==> src/rtl/sev_seg_pkg.sv <==
// Shared constants and the hex font for the seven-segment scan driver.
// All glyphs are active-low and ordered {g,f,e,d,c,b,a}.
package sev_seg_pkg;

  localparam int N_DIGITS = 4;

  localparam logic [6:0] GLYPH_BLANK = 7'b1111111;
  localparam logic [6:0] GLYPH_R     = 7'b0101111;
  localparam logic [6:0] GLYPH_D     = 7'b0100001;

  // Hex digit to segment pattern; 6 and 9 are drawn with their tails.
  function automatic logic [6:0] hex_font(input logic [3:0] v);
    logic [6:0] s;
    case (v)
      4'h0:    s = 7'b1000000;
      4'h1:    s = 7'b1111001;
      4'h2:    s = 7'b0100100;
      4'h3:    s = 7'b0110000;
      4'h4:    s = 7'b0011001;
      4'h5:    s = 7'b0010010;
      4'h6:    s = 7'b0000010;
      4'h7:    s = 7'b1111000;
      4'h8:    s = 7'b0000000;
      4'h9:    s = 7'b0010000;
      4'hA:    s = 7'b0001000;
      4'hB:    s = 7'b0000011;
      4'hC:    s = 7'b1000110;
      4'hD:    s = 7'b0100001;
      4'hE:    s = 7'b0000110;
      default: s = 7'b0001110;
    endcase
    return s;
  endfunction

endpackage

==> src/rtl/sev_seg_scan_if.sv <==
// Bundle of the display-side signals of the scan driver.
// Handshake: there is no valid/ready pair here; load is a single-cycle
// strobe that is sampled on every rising clk edge and captures
// nib_lo/nib_hi/src_reg when high. Display outputs are free-running.
interface sev_seg_scan_if;
  logic       en;
  logic       load;
  logic [3:0] nib_lo;
  logic [3:0] nib_hi;
  logic       src_reg;
  logic [3:0] an;
  logic [6:0] seg;
  logic       dp;
  logic [1:0] digit_idx;

  modport master (
    output en, load, nib_lo, nib_hi, src_reg,
    input  an, seg, dp, digit_idx
  );

  modport slave (
    input  en, load, nib_lo, nib_hi, src_reg,
    output an, seg, dp, digit_idx
  );
endinterface

==> src/rtl/sev_seg_scan_hex_to_seg.sv <==
// Combinational hex-to-segment decoder wrapping the package font.
module hex_to_seg
  import sev_seg_pkg::*;
(
  input  logic [3:0] i_nib,
  output logic [6:0] o_seg
);

  assign o_seg = hex_font(i_nib);

endmodule

==> src/rtl/sev_seg_scan.sv <==
// Four-digit common-anode scan driver: digit 3 shows the source glyph,
// digit 2 is blank, digits 1/0 show the captured high/low nibble.
// Each slot opens with a blanking window to stop ghosting between digits.
module sev_seg_scan
  import sev_seg_pkg::*;
#(
  parameter int REFRESH_DIV = 100000,
  parameter int BLANK_CYC   = 16
) (
  input  logic           clk,
  input  logic           rst,
  sev_seg_scan_if.slave  bus
);

  localparam int PW = $clog2(REFRESH_DIV);
  localparam logic [PW-1:0] P_LAST  = PW'(REFRESH_DIV - 1);
  localparam logic [PW-1:0] P_BLANK = PW'(BLANK_CYC);

  logic [PW-1:0]       r_pcnt;
  logic [1:0]          r_digit;
  logic [3:0]          r_hold_lo;
  logic [3:0]          r_hold_hi;
  logic                r_hold_src;
  logic [N_DIGITS-1:0] r_an;
  logic [6:0]          r_seg;

  logic [3:0]          w_nib;
  logic [6:0]          w_hex;
  logic [6:0]          w_glyph;
  logic [N_DIGITS-1:0] w_an;
  logic                w_blank;

  // Capture the display word on the load strobe; independent of en.
  always_ff @(posedge clk) begin
    if (rst) begin
      r_hold_lo  <= 4'h0;
      r_hold_hi  <= 4'h0;
      r_hold_src <= 1'b0;
    end else if (bus.load) begin
      r_hold_lo  <= bus.nib_lo;
      r_hold_hi  <= bus.nib_hi;
      r_hold_src <= bus.src_reg;
    end
  end

  // Prescaler and digit counter; both freeze while the display is disabled.
  always_ff @(posedge clk) begin
    if (rst) begin
      r_pcnt  <= '0;
      r_digit <= 2'd0;
    end else if (bus.en) begin
      if (r_pcnt == P_LAST) begin
        r_pcnt  <= '0;
        r_digit <= r_digit + 2'd1;
      end else begin
        r_pcnt <= r_pcnt + 1'b1;
      end
    end
  end

  // Only digit 1 needs the high nibble; the decoder is shared.
  assign w_nib = (r_digit == 2'd1) ? r_hold_hi : r_hold_lo;

  hex_to_seg u_hex (
    .i_nib (w_nib),
    .o_seg (w_hex)
  );

  // Select the glyph for the current slot and decode its anode.
  always_comb begin
    w_an          = '1;
    w_an[r_digit] = 1'b0;
    case (r_digit)
      2'd0, 2'd1: w_glyph = w_hex;
      2'd2:       w_glyph = GLYPH_BLANK;
      default:    w_glyph = r_hold_src ? GLYPH_R : GLYPH_D;
    endcase
  end

  assign w_blank = !bus.en || (r_pcnt < P_BLANK);

  // Registered drive so anode and segment lines switch on the same edge.
  always_ff @(posedge clk) begin
    if (rst || w_blank) begin
      r_an  <= '1;
      r_seg <= GLYPH_BLANK;
    end else begin
      r_an  <= w_an;
      r_seg <= w_glyph;
    end
  end

  assign bus.an        = r_an;
  assign bus.seg       = r_seg;
  assign bus.dp        = 1'b1;
  assign bus.digit_idx = r_digit;

endmodule

==> src/flat_wrapper.sv <==
// flat-port wrapper written by rule: the top's interface ports become plain ports
module sev_seg_scan_flat import sev_seg_pkg::*;
#(
  parameter int REFRESH_DIV = 100000,
  parameter int BLANK_CYC   = 16
)
  (clk, rst, bus_en, bus_load, bus_nib_lo, bus_nib_hi, bus_src_reg, bus_an, bus_seg, bus_dp, bus_digit_idx);
  sev_seg_scan_if bus_i ();
  input  logic clk;
  input  logic rst;
  input wire logic [$bits(bus_i.en)-1:0] bus_en;
  input wire logic [$bits(bus_i.load)-1:0] bus_load;
  input wire logic [$bits(bus_i.nib_lo)-1:0] bus_nib_lo;
  input wire logic [$bits(bus_i.nib_hi)-1:0] bus_nib_hi;
  input wire logic [$bits(bus_i.src_reg)-1:0] bus_src_reg;
  output wire logic [$bits(bus_i.an)-1:0] bus_an;
  output wire logic [$bits(bus_i.seg)-1:0] bus_seg;
  output wire logic [$bits(bus_i.dp)-1:0] bus_dp;
  output wire logic [$bits(bus_i.digit_idx)-1:0] bus_digit_idx;
  assign bus_i.en = bus_en;
  assign bus_i.load = bus_load;
  assign bus_i.nib_lo = bus_nib_lo;
  assign bus_i.nib_hi = bus_nib_hi;
  assign bus_i.src_reg = bus_src_reg;
  assign bus_an = bus_i.an;
  assign bus_seg = bus_i.seg;
  assign bus_dp = bus_i.dp;
  assign bus_digit_idx = bus_i.digit_idx;
  sev_seg_scan #(.REFRESH_DIV(REFRESH_DIV), .BLANK_CYC(BLANK_CYC)) u_core (.clk(clk), .rst(rst), .bus(bus_i));
endmodule
==> config.mk <==
export PLATFORM = asap7
export DESIGN_NAME = sev_seg_scan_flat
export DESIGN_NICKNAME = d
export VERILOG_FILES = /design/src/rtl/sev_seg_pkg.sv /design/src/rtl/sev_seg_scan_if.sv /design/src/rtl/sev_seg_scan_hex_to_seg.sv /design/src/rtl/sev_seg_scan.sv /design/src/flat_wrapper.sv
export SDC_FILE = /design/constraint.sdc
export NUM_CORES = 1
export LEC_CHECK = 0
export BUFFER_PORTS_ARGS = -buffer_cell BUFx2_ASAP7_75t_R
export CELL_PAD_IN_SITES_DETAIL_PLACEMENT = 1
export CELL_PAD_IN_SITES_GLOBAL_PLACEMENT = 2
export CORE_ASPECT_RATIO = 1.25
export CORE_UTILIZATION = 39
export CORNER = TC
export CTS_BUF_LIST = BUFx8_ASAP7_75t_R
export CTS_CLUSTER_DIAMETER = 50
export DETAILED_ROUTE_END_ITERATION = 8
export GPL_TIMING_DRIVEN = 1
export HOLD_SLACK_MARGIN = 5.0
export PLACE_DENSITY = 0.8
export SLEW_MARGIN = 20
export SYNTH_ARGS = -nofsm -noshare
export SYNTH_HDL_FRONTEND = slang
export SYNTH_SLANG_ARGS = --single-unit
==> constraint.sdc <==
# times in ps, capacitances in fF
create_clock -name clk -period 300 [get_ports clk]
set_clock_uncertainty 10 [all_clocks]
set_input_delay 60 -clock clk [delete_from_list [all_inputs] [get_ports clk]]
set_output_delay 60 -clock clk [all_outputs]
set_load 1 [all_outputs]
---- Yosys cells after proc, flatten, opt, wreduce, memory -nomap -nowiden ----
Memories as Yosys holds them, arrays and structs flattened.
Index checks and enable logic that the tools add are counted.
storage, ports and cells
  register bits after elaboration ......... 39
  bits in read-only memories .............. 112
  bits of input ports ..................... 13
  word-level logic and storage cells ...... 30
  memories ................................ 1
cells by class
  $add $sub $neg .......................... 2
  $lt $le $gt $ge ......................... 3
  equality and inequality tests ........... 3
  multiplexer cells ....................... 6
  bitwise gates (word level) .............. 1
  reduce and logical (&&, ||, !) cells .... 7
memory list
  memory            words  width  read ports  clocked after Yosys merged registers in  wr ports  line               source
  (name not given)  16     7      1           0                                        0         sev_seg_pkg.sv:14  case (v)
operator list
  operator                 count
  $add A17 B1 Y17 const B  1
  $eq A17 B17 Y1 const B   1
  $lt A17 B5 Y1 const B    1
  $mux W17                 1
  $pmux W7 S2              1
  $mux W4                  2
  $not A4 Y4               1
  $lt A2 B3 Y1 const B     1
  $add A2 B1 Y2 const B    1
  $demux W1 S2             1
  $eq A2 B1 Y1 const B     1
  $eq A2 B2 Y1 const B     1
  $ge A2 B1 Y1 const B     1
  $logic_not A2 Y1         1
  $logic_or A1 B1 Y1       2
  $reduce_and A2 Y1        1
  $reduce_or A2 Y1         1
  $logic_and A1 B1 Y1      1
  $logic_not A1 Y1         1
  $mux W1                  1

---- Depth between registers and ports, before layout ----
Gate-level depths: netlist (run 1).
  depth in word-level cells ............... 5
  gate-level depth with buffers ........... 6

---- Hierarchy ----
Synthesis (run 1) repeated with hierarchy kept, for this count alone.
second synthesis, totals
  cells, all modules ...................... 234
  area, all modules ....................... 29.379 um2
modules (own cells, without submodules)
  module        times used  cells an instance  area an instance (um2)  sequential area each (um2)
  sev_seg_scan  1           202                26.229                  11.372
  hex_to_seg    1           32                 3.149                   0.000

---- Worst setup path before layout (run 1) ----
No wires, ideal clock.
  path kind ............................... flip-flop to flip-flop
  start ................................... register u_core.r_pcnt[3]
  end ..................................... register u_core.r_pcnt[8]
  library setup time ...................... 14.9 ps
  arrival ................................. 262.2 ps
  required time ........................... 275.1 ps
  setup slack ............................. 12.9 ps
  cell stages (with the launch flop) ...... 7
  path buffers ............................ 1
  clock period less this slack ............ 287.1 ps
  cell sequence ........................... DFFHQNx1 OR3x1 OR4x1 BUFx6f OR4x1 XOR2x2 AND2x4
on the way
  cells in the longest elaborated chain, start to end .. 2
ends and longest elaborated chain
  element                                                   line                                    source
  start: declaration                                        sev_seg_scan.sv:19                      logic [PW-1:0] r_pcnt;
  start signal: assignment                                  sev_seg_scan.sv:56                      r_pcnt <= r_pcnt + 1'b1;
  $add A17 B1 Y17 / $eq A17 B17 Y1 (equally long branches)  sev_seg_scan.sv:56, sev_seg_scan.sv:52
  $mux W17 (*)                                              sev_seg_scan.sv:52                      if (r_pcnt == P_LAST) begin
Every way passes the cells marked *; elsewhere a longest branch is shown, timed or not.
A chain may end at the register's enable or synchronous reset.

---- Final worst setup path (run 1) ----
  start ................................... register u_core.r_pcnt[2]
  end ..................................... register u_core.r_pcnt[16]
Same word-level chain as after synthesis.

==> results.md, run 1 <==
- Max clock buf depth: 2
- Fillers: 528
- Top cells by area, synth: DFFHQNx1 (38%), AND2x2 (5.2%), NAND2x1 (5.2%)
- Most area-hungry cell type in the Yosys netlist: DFFHQNx1
- Area of the multi-input gates: 16.69 µm²
- Max Fclk: 3442 MHz
- Register area: 11.37 µm²
- Int Pwr: 0.0002448 W
- Sequential share of the synthesized area: 37.90%
- Critical path's slowest cell: DFFHQNx1
- Placed cell areas: 34.38 µm²
- Max-cap violations: 0
- CTS resizes: 0
- CTS tree: built
- CTS buffer count: 5
- Worst r2r dst: u_core.r_pcnt[16]$_SDFFE_PP0P_
- Crit start category: flip-flop
- # nets final: 279
- Worst reg2reg path startpoint: u_core.r_pcnt[2]$_SDFFE_PP0P_
- FF-to-FF setup slack: 9 ps
- Compound-cell area share of the yosys netlist: 19.68%
- Critical path class: reg -> reg
- Peak VDD IR: 3.191 mV
- Worst Hold Class: in -> reg
- Post-route ant nets: 0
- Sw frac: approximately 22%
- First-pass GRT wire length: 913 µm
- Setup Fix Bufs, Post-CTS: 0
- Worst slew pin tran: 142.0 ps
- Layout area overhead: 18.27%
- Post-synthesis cell count: 231
- Most common cell in the netlist: DFFHQNx1
- Largest net degree at the start of global routing: 24
- Core area: between 70 and 80 µm²
- DRT Pass-1 Iters: 4
- Clock slew seen by the registers of the worst setup and hold paths: between 15 and 20 ps
- Sinks on Clock Net: 39
- I/O pin total: 27
- Max-slew violations: 0
- Setup Viol. Count Final: 0
- Crit path max fanout: 14
- DRT Wirelength: 522 µm
- CP required: 326 ps
- Gr ovfl total: 0
- Synth Warn #: 1
- Via count: 2024
- Worst setup EP type: flip-flop
- Synth top area share: 37.90%
- Clock Tree Root: BUFx8
- Syn_nets: approximately 240
- Endpoints failing hold: 0
- R2R depth: 6
- Yosys reg bits: 39
- Worst hold path depth: 2
- Drt wl/cell: 1.544 µm
- Starting Density: 39.70%
- GR Util All Layers: 6.019%
- CP peak stage delay: 59 ps
- RSZ-0062 raised after global routing: no
- Distinct cell type count after synthesis: 31
- Die H: 11.81 µm
- Insertion delay to the later sink of the worst-skew pair: 48 ps
- Die area: 116.2 µm²
- XOR/XNOR share of the synthesized area: 5.928%
- CP Data Arrival Time: 317 ps
- Crit path cell chain: OR3x1 -> OR4x1 -> BUFx6f -> OR5x1 -> XOR2x2 -> AND2x2
- H-tree lvl count: 2
- Slew headroom: 55.62%
- Syn avg cell area: about 0.13 µm²
- Async S/R FF share, synth: 0%
- Largest family of logic cells by synthesized area: simple AND/OR/NAND/NOR gates
- Routability cong.: approximately 0.54
- Share of power burned in registers: between 50% and 60%
- Std cell rows: 36
- Period utilisation layout: a little over nine tenths
- Sum Neg Setup Slack: 0 ps
- Sw power: just over 0.00007 W
- Hold buffer count at cts: 0
- Vias in the first global route: 2040
- Clock network power share: 38.0%
- Cell area after layout: 35.49 µm²
- IO buf count: 25
- Dpl hpwl: 403 µm
- Synth Flop Type: DFFHQNx1
- Area share of fa/ha/maj cells after synthesis: 0%
- Pleak: 34.21 nW
- Post-synthesis simple-gate area fraction: 30.03%
- Share of cells above drive strength 1: 41.35%
- Status: completed
- Post-route DRC: 0
- Comb power frac: 10.4%
- Crit path time final: about 290 ps
- DR vias/cell: roughly 6.0
- Post-Syn Area: 30.01 µm²
- Commonest cells post-synth: DFFHQNx1 (39), INVx1 (23), AND2x2 (18), NAND2x1 (18), AND3x1 (15)
- Die width: just under 10 µm
- WHS Endpoint: u_core.r_hold_hi[2]$_SDFFE_PP0P_
- 1st-iter DRT viols: 35
- Antenna diode count: 0
- Hold Startpoint: bus_nib_hi[2]
- Power Density: roughly 9000 nW/µm²
[layer usage]
layer	wire length, µm	GRT usage (%)	share of wire (%)
M2	225	12.67	43
M3	257	12.59	49
M4	23	2.182	4.4
M5	15	1.831	2.9
M6	0	0	0
M7	0	0	0
[state kept, by name, indices dropped and copies added (netlist names)]
| register | flops |
|---|---|
| u_core.r_hold_lo | 4 |
| u_core.r_hold_src | 1 |
| u_core.bus.an | 4 |
| u_core.bus.seg | 7 |
| u_core.r_pcnt | 17 |
| u_core.r_hold_hi | 4 |
| u_core.bus.digit_idx | 2 |
[power by group through the flow]
stage               clock network, W  logic [W]  registers, W
finish                      0.000120  0.0000328      0.000163
floorplan                          0  0.0000281      0.000167
global placement                   0  0.0000327      0.000168
global route                0.000127  0.0000349      0.000163
detailed placement                 0  0.0000329      0.000168
CTS                         0.000122  0.0000330      0.000163
[area by class of cell]
cell class	count	share of cell area [%]
Multi-Input combinational cell	157	47.04
Clock inverter	1	0.1643
Tap cell	72	5.916
Inverter	23	2.835
Sequential cell	39	32.05
Tie cell	1	0.1233
Timing Repair Buffer	39	8.915
Clock buffer	6	2.958
[placed cells by master (no fill, tap or decap)]
cell       n
AOI21x1    1
AO21x1    10
OR3x1     13
OA21x2     7
AND2x4     2
NAND3x1    1
OR2x2      8
XNOR2x1    1
OR5x1      3
AND4x1     7
XNOR2x2    1
BUFx2     25
DFFHQNx1  39
NAND2x1   18
AO31x2     1
OAI21x1    6
AO211x2    2
OA22x2     3
AO221x1    5
OR4x1      8
AO32x1     1
XOR2x2     9
OA211x2   13
BUFx8      6
INVx1     23
AND5x1     1
BUFx3     12
NOR2x1     3
TIEHIx1    1
BUFx6f     2
INVx2      1
AND2x2    18
AND3x1    15
[worst max-delay path: cells and delay by family (launching register included)]
family	cells	cell delay [ps]
flops	1	59
simple gates	4	146
xor+xnor	1	37
buf+inv	1	25
[worst max path at each step]
| stage | start | to | slack (ps) | depth (start not counted) |
|---|---|---|---|---|
| floorplan | u_core.r_pcnt[3]$_SDFFE_PP0P_ | u_core.r_pcnt[8]$_SDFFE_PP0P_ | 13 | 6 |
| global placement | bus_en | u_core.r_pcnt[16]$_SDFFE_PP0P_ | 7 | 7 |
| detailed placement | bus_en | u_core.r_pcnt[16]$_SDFFE_PP0P_ | 4 | 7 |
| CTS | u_core.r_pcnt[2]$_SDFFE_PP0P_ | u_core.r_pcnt[16]$_SDFFE_PP0P_ | 9 | 6 |
| global route | u_core.r_pcnt[2]$_SDFFE_PP0P_ | u_core.r_pcnt[16]$_SDFFE_PP0P_ | 5 | 6 |
| finish | u_core.r_pcnt[2]$_SDFFE_PP0P_ | u_core.r_pcnt[16]$_SDFFE_PP0P_ | 9 | 6 |
[metrics by stage]
step	hold slack (ps)	cells	setup WS [ps]	utilization, %	total power (W)
after detailed placement	59.89	331	3.677	45.49	0.0002006
final	33.02	338	9.445	46.95	0.0003154
after global routing	32.14	338	4.542	46.95	0.0003244
after floorplan	56.58	231	12.89	-	0.0001946
after global placement	57.89	331	7.305	45.49	0.0002002
after CTS	32.98	338	9.394	46.95	0.0003174
[cells by family after synthesis]
| family | after synthesis |
|---|---|
| xor+xnor | 11 |
| compound gates | 49 |
| other cells | 1 |
| simple gates | 97 |
| buf+inv | 34 |
| flops | 39 |
Note: power is estimated with default switching activity, not from simulation.
==> inputs of run 2 (changes only) <==
--- a/config.mk
+++ b/config.mk
@@ -5,6 +5,7 @@
 export SDC_FILE = /design/constraint.sdc
 export NUM_CORES = 1
 export LEC_CHECK = 0
+export ABC_AREA = 1
 export BUFFER_PORTS_ARGS = -buffer_cell BUFx2_ASAP7_75t_R
 export CELL_PAD_IN_SITES_DETAIL_PLACEMENT = 1
 export CELL_PAD_IN_SITES_GLOBAL_PLACEMENT = 2
@@ -15,7 +16,7 @@
 export CTS_CLUSTER_DIAMETER = 50
 export DETAILED_ROUTE_END_ITERATION = 8
 export GPL_TIMING_DRIVEN = 1
-export HOLD_SLACK_MARGIN = 5.0
+export HOLD_SLACK_MARGIN = 15.0
 export PLACE_DENSITY = 0.8
 export SLEW_MARGIN = 20
 export SYNTH_ARGS = -nofsm -noshare
==> results.md, run 2 <==
- Status: completed
- DR WL M4: 26 µm
- 1st-iter DRT viols: 29
- Worst r2r dst: u_core.bus.seg[1]$_SDFF_PP1_
- Worst hold path depth: 2
- Largest Register: u_core.r_pcnt
- Drt wl/cell: 1.558 µm
- Synth top area share: between 30 and 40%
- Commonest cells post-synth: DFFHQNx1 (39), NAND2x1 (38), INVx1 (36), OAI21x1 (33), NOR2x1 (25)
- Sequential share of the synthesized area: 34.14%
- Gr ovfl total: 0
- Yosys reg bits: 39
- Post-route ant nets: 0
- CTS buffer count: 5
- WHS Endpoint: u_core.r_hold_src$_SDFFE_PP0P_
- Setup Viol. Count Final: 0
- CTS tree: built
- Sum Neg Setup Slack: 0 ps
- Starting Density: 40.63%
- Most common cell in the netlist: DFFHQNx1
- Routability cong.: 0.5120
- Die area: 126.6 µm²
- Post-synthesis cell count: roughly 270
- IO buf count: 25
- Power Density: approximately 8100 nW/µm²
- Post-Syn Area: 33.32 µm²
- I/O pin total: 27
- Final Util: 46.21%
- Max-slew violations: 0
- Syn_nets: 282
- # nets final: 311
- Crit path max fanout: 10
- Endpoints failing hold: 0
- RSZ-0062 raised after global routing: no
- GR Util All Layers: slightly above 6%
- Insertion delay to the later sink of the worst-skew pair: 48 ps
- Max Fclk: 3652 MHz
- Vias in the first global route: approximately 2100
- Synth Flop Type: DFFHQNx1
- Post-route DRC: 0
- Worst setup EP type: flip-flop
- H-tree lvl count: 2
- Non-filler cells in the finished layout: around 370
- Layout area overhead: 13.74%
- Clock Tree Root: BUFx8
- Worst reg2reg path startpoint: u_core.bus.digit_idx[0]$_SDFFE_PP0P_
- DRT Wirelength: 578 µm
- Synth Warn #: 1
- Die H: 12.33 µm
- Worst Hold Class: in -> reg
- Pleak: 31.77 nW
- Largest net degree at the start of global routing: 16
- Commonest cells after routing, fill and taps aside: DFFHQNx1 (39), NAND2x1 (38), INVx1 (37), OAI21x1 (33)
- Worst slew pin tran: roughly 110 ps
- WL M2: 264 µm
- Antenna diode count: 0
- Slew headroom: 65.02%
- Async S/R FF share, synth: 0%
- FF-to-FF setup slack: approximately 26 ps
- CP required: about 330 ps
- Share of cells above drive strength 1: 23.23%
- Period utilisation layout: between 90% and 100%
- Power Total: 0.0003065 W
- DR vias/cell: 5.895
- Distinct cell type count after synthesis: 26
- Clock slew seen by the registers of the worst setup and hold paths: roughly 15 ps
- Hold Startpoint: bus_src_reg
- Crit path time final: 273.8 ps
- Top cells by area, synth: DFFHQNx1 (34%), OAI21x1 (12%), NAND2x1 (10%)
- Post-Place Setup Slack: 19.27 ps
- Max FFs per register: 17
- DRT Pass-1 Iters: 3
- Register area: 11.37 µm²
- Area of the multi-input gates: 19.16 µm²
- CTS resizes: 0
- Inst Count DP: 365
- Peak VDD IR: 2.507 mV
- Critical path class: reg -> reg
- Core area: 82.00 µm²
- R2R depth: 7
- Std cell rows: 37
- Most common cell after layout, fill and taps aside: DFFHQNx1
- Hold buffer count at cts: 0
- Max-cap violations: 0
- CP Data Arrival Time: 299 ps
- Sinks on Clock Net: 39
- Via count: 2187
- Fillers: 560
- Die width: between 10 and 15 µm
- M3 WL: 270 µm
- Dpl hpwl: ~460 µm
- Syn avg cell area: 0.1238 µm²
- Crit start category: flip-flop
- Final worst slack: 26.21 ps
- Setup Fix Bufs, Post-CTS: 0
- Max clock buf depth: 2
- Most area-hungry cell type in the Yosys netlist: DFFHQNx1
- First-pass GRT wire length: 1.002 mm
## run 2: changes by cell type after synthesis, sizes merged, moves of 8 or more
cell	before	now
AND2	20	5
AOI21	1	10
INV	23	39
NAND2	18	42
NOR2	3	25
OA21	7	17
OA211	13	2
OAI21	6	33
OR3	13	5
XOR2	9	0
## run 2: where the power goes
| part | total, W | leakage [nW] | switching (W) | internal (W) |
|---|---|---|---|---|
| sequential | 0.000160 | 8.54 | 0.00000278 | 0.000158 |
| clock | 0.000108 | 1.22 | 0.0000505 | 0.0000575 |
| combinational | 0.0000382 | 22.0 | 0.0000231 | 0.0000150 |
## run 2: logic make-up after synthesis
group | synth area share (%)
simple gates | 33.22
other cells | 0.1313
flops | 34.14
compound gates | 24.29
buf+inv | 8.228
## run 2: per-layer routing
metal  vias up  track usage, %  part of all wire [%]
M1         929               -                     -
M2        1189           13.96                    46
M3          56           11.53                    47
M4          13           2.215                   4.5
M5           0           2.054                   2.8
M6           0               0                     0
M7           -               0                     0
## run 2: worst max-delay path by stage
stage                                         start                             end  slack (ps)
2_1_floorplan  u_core.bus.digit_idx[0]$_SDFFE_PP0P_    u_core.bus.seg[1]$_SDFF_PP1_          33
5_1_grt        u_core.bus.digit_idx[0]$_SDFFE_PP0P_    u_core.bus.seg[0]$_SDFF_PP1_          15
4_1_cts        u_core.bus.digit_idx[0]$_SDFFE_PP0P_    u_core.bus.seg[0]$_SDFF_PP1_          25
3_5_place_dp                                 bus_en  u_core.r_pcnt[10]$_SDFFE_PP0P_          19
6_report       u_core.bus.digit_idx[0]$_SDFFE_PP0P_    u_core.bus.seg[1]$_SDFF_PP1_          26
3_3_place_gp                                 bus_en  u_core.r_pcnt[10]$_SDFFE_PP0P_          19
## run 2: layout make-up
| cell class | count | area share (%) |
|---|---|---|
| Clock buffer | 5 | 2.309 |
| Inverter | 39 | 5.079 |
| Sequential cell | 39 | 30.01 |
| Clock inverter | 1 | 0.1154 |
| Tap cell | 74 | 5.695 |
| Tie cell | 1 | 0.1154 |
| Timing Repair Buffer | 30 | 6.118 |
| Multi-Input combinational cell | 182 | 50.56 |
## run 2: per-stage QoR
step / hold WS, ps / cell area, µm²
3_3_place_gp: 49.89 / 36.97
5_1_grt: 23.88 / 37.89
4_1_cts: 25.19 / 37.89
6_report: 25.94 / 37.89
2_1_floorplan: 47.41 / 33.32
3_5_place_dp: 50.19 / 36.97
## run 2: worst max-delay path, cell delays in order, from the launching register on
cell and delay (ps):
DFFHQNx1 73, INVx8 22, NAND2x2 21, OAI21x1 46, OAI21x1 40, NOR2x1 20, NOR2x1 13, OAI21x1 13
==> inputs of run 3 (changes only) <==
--- a/config.mk
+++ b/config.mk
@@ -15,7 +15,7 @@
 export CTS_BUF_LIST = BUFx8_ASAP7_75t_R
 export CTS_CLUSTER_DIAMETER = 50
 export DETAILED_ROUTE_END_ITERATION = 8
-export GPL_TIMING_DRIVEN = 1
+export GPL_TIMING_DRIVEN = 0
 export HOLD_SLACK_MARGIN = 15.0
 export PLACE_DENSITY = 0.8
 export SLEW_MARGIN = 20
==> results.md, run 3 (synthesis results as in run 2) <==
- Status: completed
- Clock Tree Root: BUFx8
- Starting Density: 40.63%
- Slew headroom: 64.15%
- Share of cells above drive strength 1: 23.75%
- Sum Neg Setup Slack: 0 ps
- Clock slew seen by the registers of the worst setup and hold paths: 15 ps
- CP required: between 300 and 400 ps
- CTS tree: built
- First-pass GRT wire length: roughly 1 mm
- Commonest cells after routing, fill and taps aside: DFFHQNx1 (39), NAND2x1 (38), INVx1 (37), OAI21x1 (33), BUFx2 (28)
- Max-cap violations: 0
- Power Total: about 0.00031 W
- Antenna diode count: 0
- Layout area overhead: 14.49%
- Gr ovfl total: 0
- Peak VDD IR: 2.378 mV
- Vias in the first global route: 2209
- Routability cong.: 0.5212
- Die area: 126.6 µm²
- Core area: 82.00 µm²
- Die width: 10.27 µm
- Endpoints failing hold: 0
- Crit path max fanout: 10
- Post-route ant nets: 0
- Most common cell after layout, fill and taps aside: DFFHQNx1
- Critical path class: reg -> reg
- Hold buffer count at cts: 0
- Post-route DRC: 0
- Sinks on Clock Net: 39
- Insertion delay to the later sink of the worst-skew pair: 48 ps
- Max clock buf depth: 2
- CTS buffer count: 5
- Via count: 2186
- CP Data Arrival Time: 310 ps
- # nets final: 313
- H-tree lvl count: 2
- 1st-iter DRT viols: 14
- Fillers: 580
- Largest net degree at the start of global routing: 11
- I/O pin total: 27
- Period utilisation layout: 94.94%
- Max-slew violations: 0
- Setup Fix Bufs, Post-CTS: 0
- Max FFs per register: 17
- Max Fclk: 3511 MHz
- DRT Wirelength: between 500 and 600 µm
- Setup Viol. Count Final: 0
- IO buf count: 24
- RSZ-0062 raised after global routing: no
- CTS resizes: 0
- Dpl hpwl: 464.7 µm
- Worst Hold Class: in -> reg
- Die H: 12.33 µm
- GR Util All Layers: just over 6%
- Pleak: about 32 nW
- DR vias/cell: 5.861
- Crit start category: flip-flop
- Power Density: 7999 nW/µm²
- Drt wl/cell: 1.558 µm
- Largest Register: u_core.r_pcnt
- Std cell rows: 37
- Worst slew pin tran: 114.7 ps
- Crit path time final: between 200 and 300 ps
- Worst setup EP type: flip-flop
- DRT Pass-1 Iters: 3
run 3: worst paths after layout:
kind | slack, ps | to | startpoint | cells after the start
setup reg to reg | 15 | u_core.bus.seg[1]$_SDFF_PP1_ | u_core.bus.digit_idx[0]$_SDFFE_PP0P_ | 7
setup / recovery | 15 | u_core.bus.seg[1]$_SDFF_PP1_ | u_core.bus.digit_idx[0]$_SDFFE_PP0P_ | 7
hold / removal | 26 | u_core.r_hold_src$_SDFFE_PP0P_ | bus_src_reg | 2
hold reg to reg | 49 | u_core.r_pcnt[11]$_SDFFE_PP0P_ | u_core.r_pcnt[11]$_SDFFE_PP0P_ | 1
run 3: per-stage QoR:
step                      hold slack [ps]  instances  setup slack, ps  util (%)  cell area [µm²]
after floorplan                     47.41        269            32.82         -            33.32
after global placement              50.04        367            11.17     45.39            37.22
after detailed placement            49.76        367            9.786     45.39            37.22
after CTS                           24.24        373            14.22     46.51            38.14
after global routing                23.81        373            7.494     46.51            38.14
final                               25.63        373            15.19     46.51            38.14
run 3: layout make-up:
| class | count | area, µm² | share of cell area [%] |
|---|---|---|---|
| Buffer | 8 | 0.8165 | 2.141 |
| Clock buffer | 5 | 0.8748 | 2.294 |
| Clock inverter | 1 | 0.04374 | 0.1147 |
| Inverter | 39 | 1.925 | 5.046 |
| Multi-Input combinational cell | 182 | 19.16 | 50.23 |
| Sequential cell | 39 | 11.37 | 29.82 |
| Tap cell | 74 | 2.158 | 5.657 |
| Tie cell | 1 | 0.04374 | 0.1147 |
| Timing Repair Buffer | 24 | 1.750 | 4.587 |
run 3: critical path, stage by stage, from the launching register on:
cell and delay (ps):
DFFHQNx1 79, INVx8 24, NAND2x2 21, OAI21x1 46, OAI21x1 42, NOR2x1 20
NOR2x1 13, OAI21x1 13
run 3: report_power, final:
part / switching (W) / internal [W] / total, W
clock network: 0.0000492 / 0.0000574 / 0.000107
logic: 0.0000231 / 0.0000150 / 0.0000382
registers: 0.00000280 / 0.000158 / 0.000160
run 3: layer usage:
layer  track usage [%]  routed length [µm]  up-vias
M1                   -                   -      933
M2               13.80                 259     1187
M3               11.94                 275       52
M4               2.309                  31       14
M5               1.988                  15        0
M6                   0                   0        0
M7                   0                   0        -
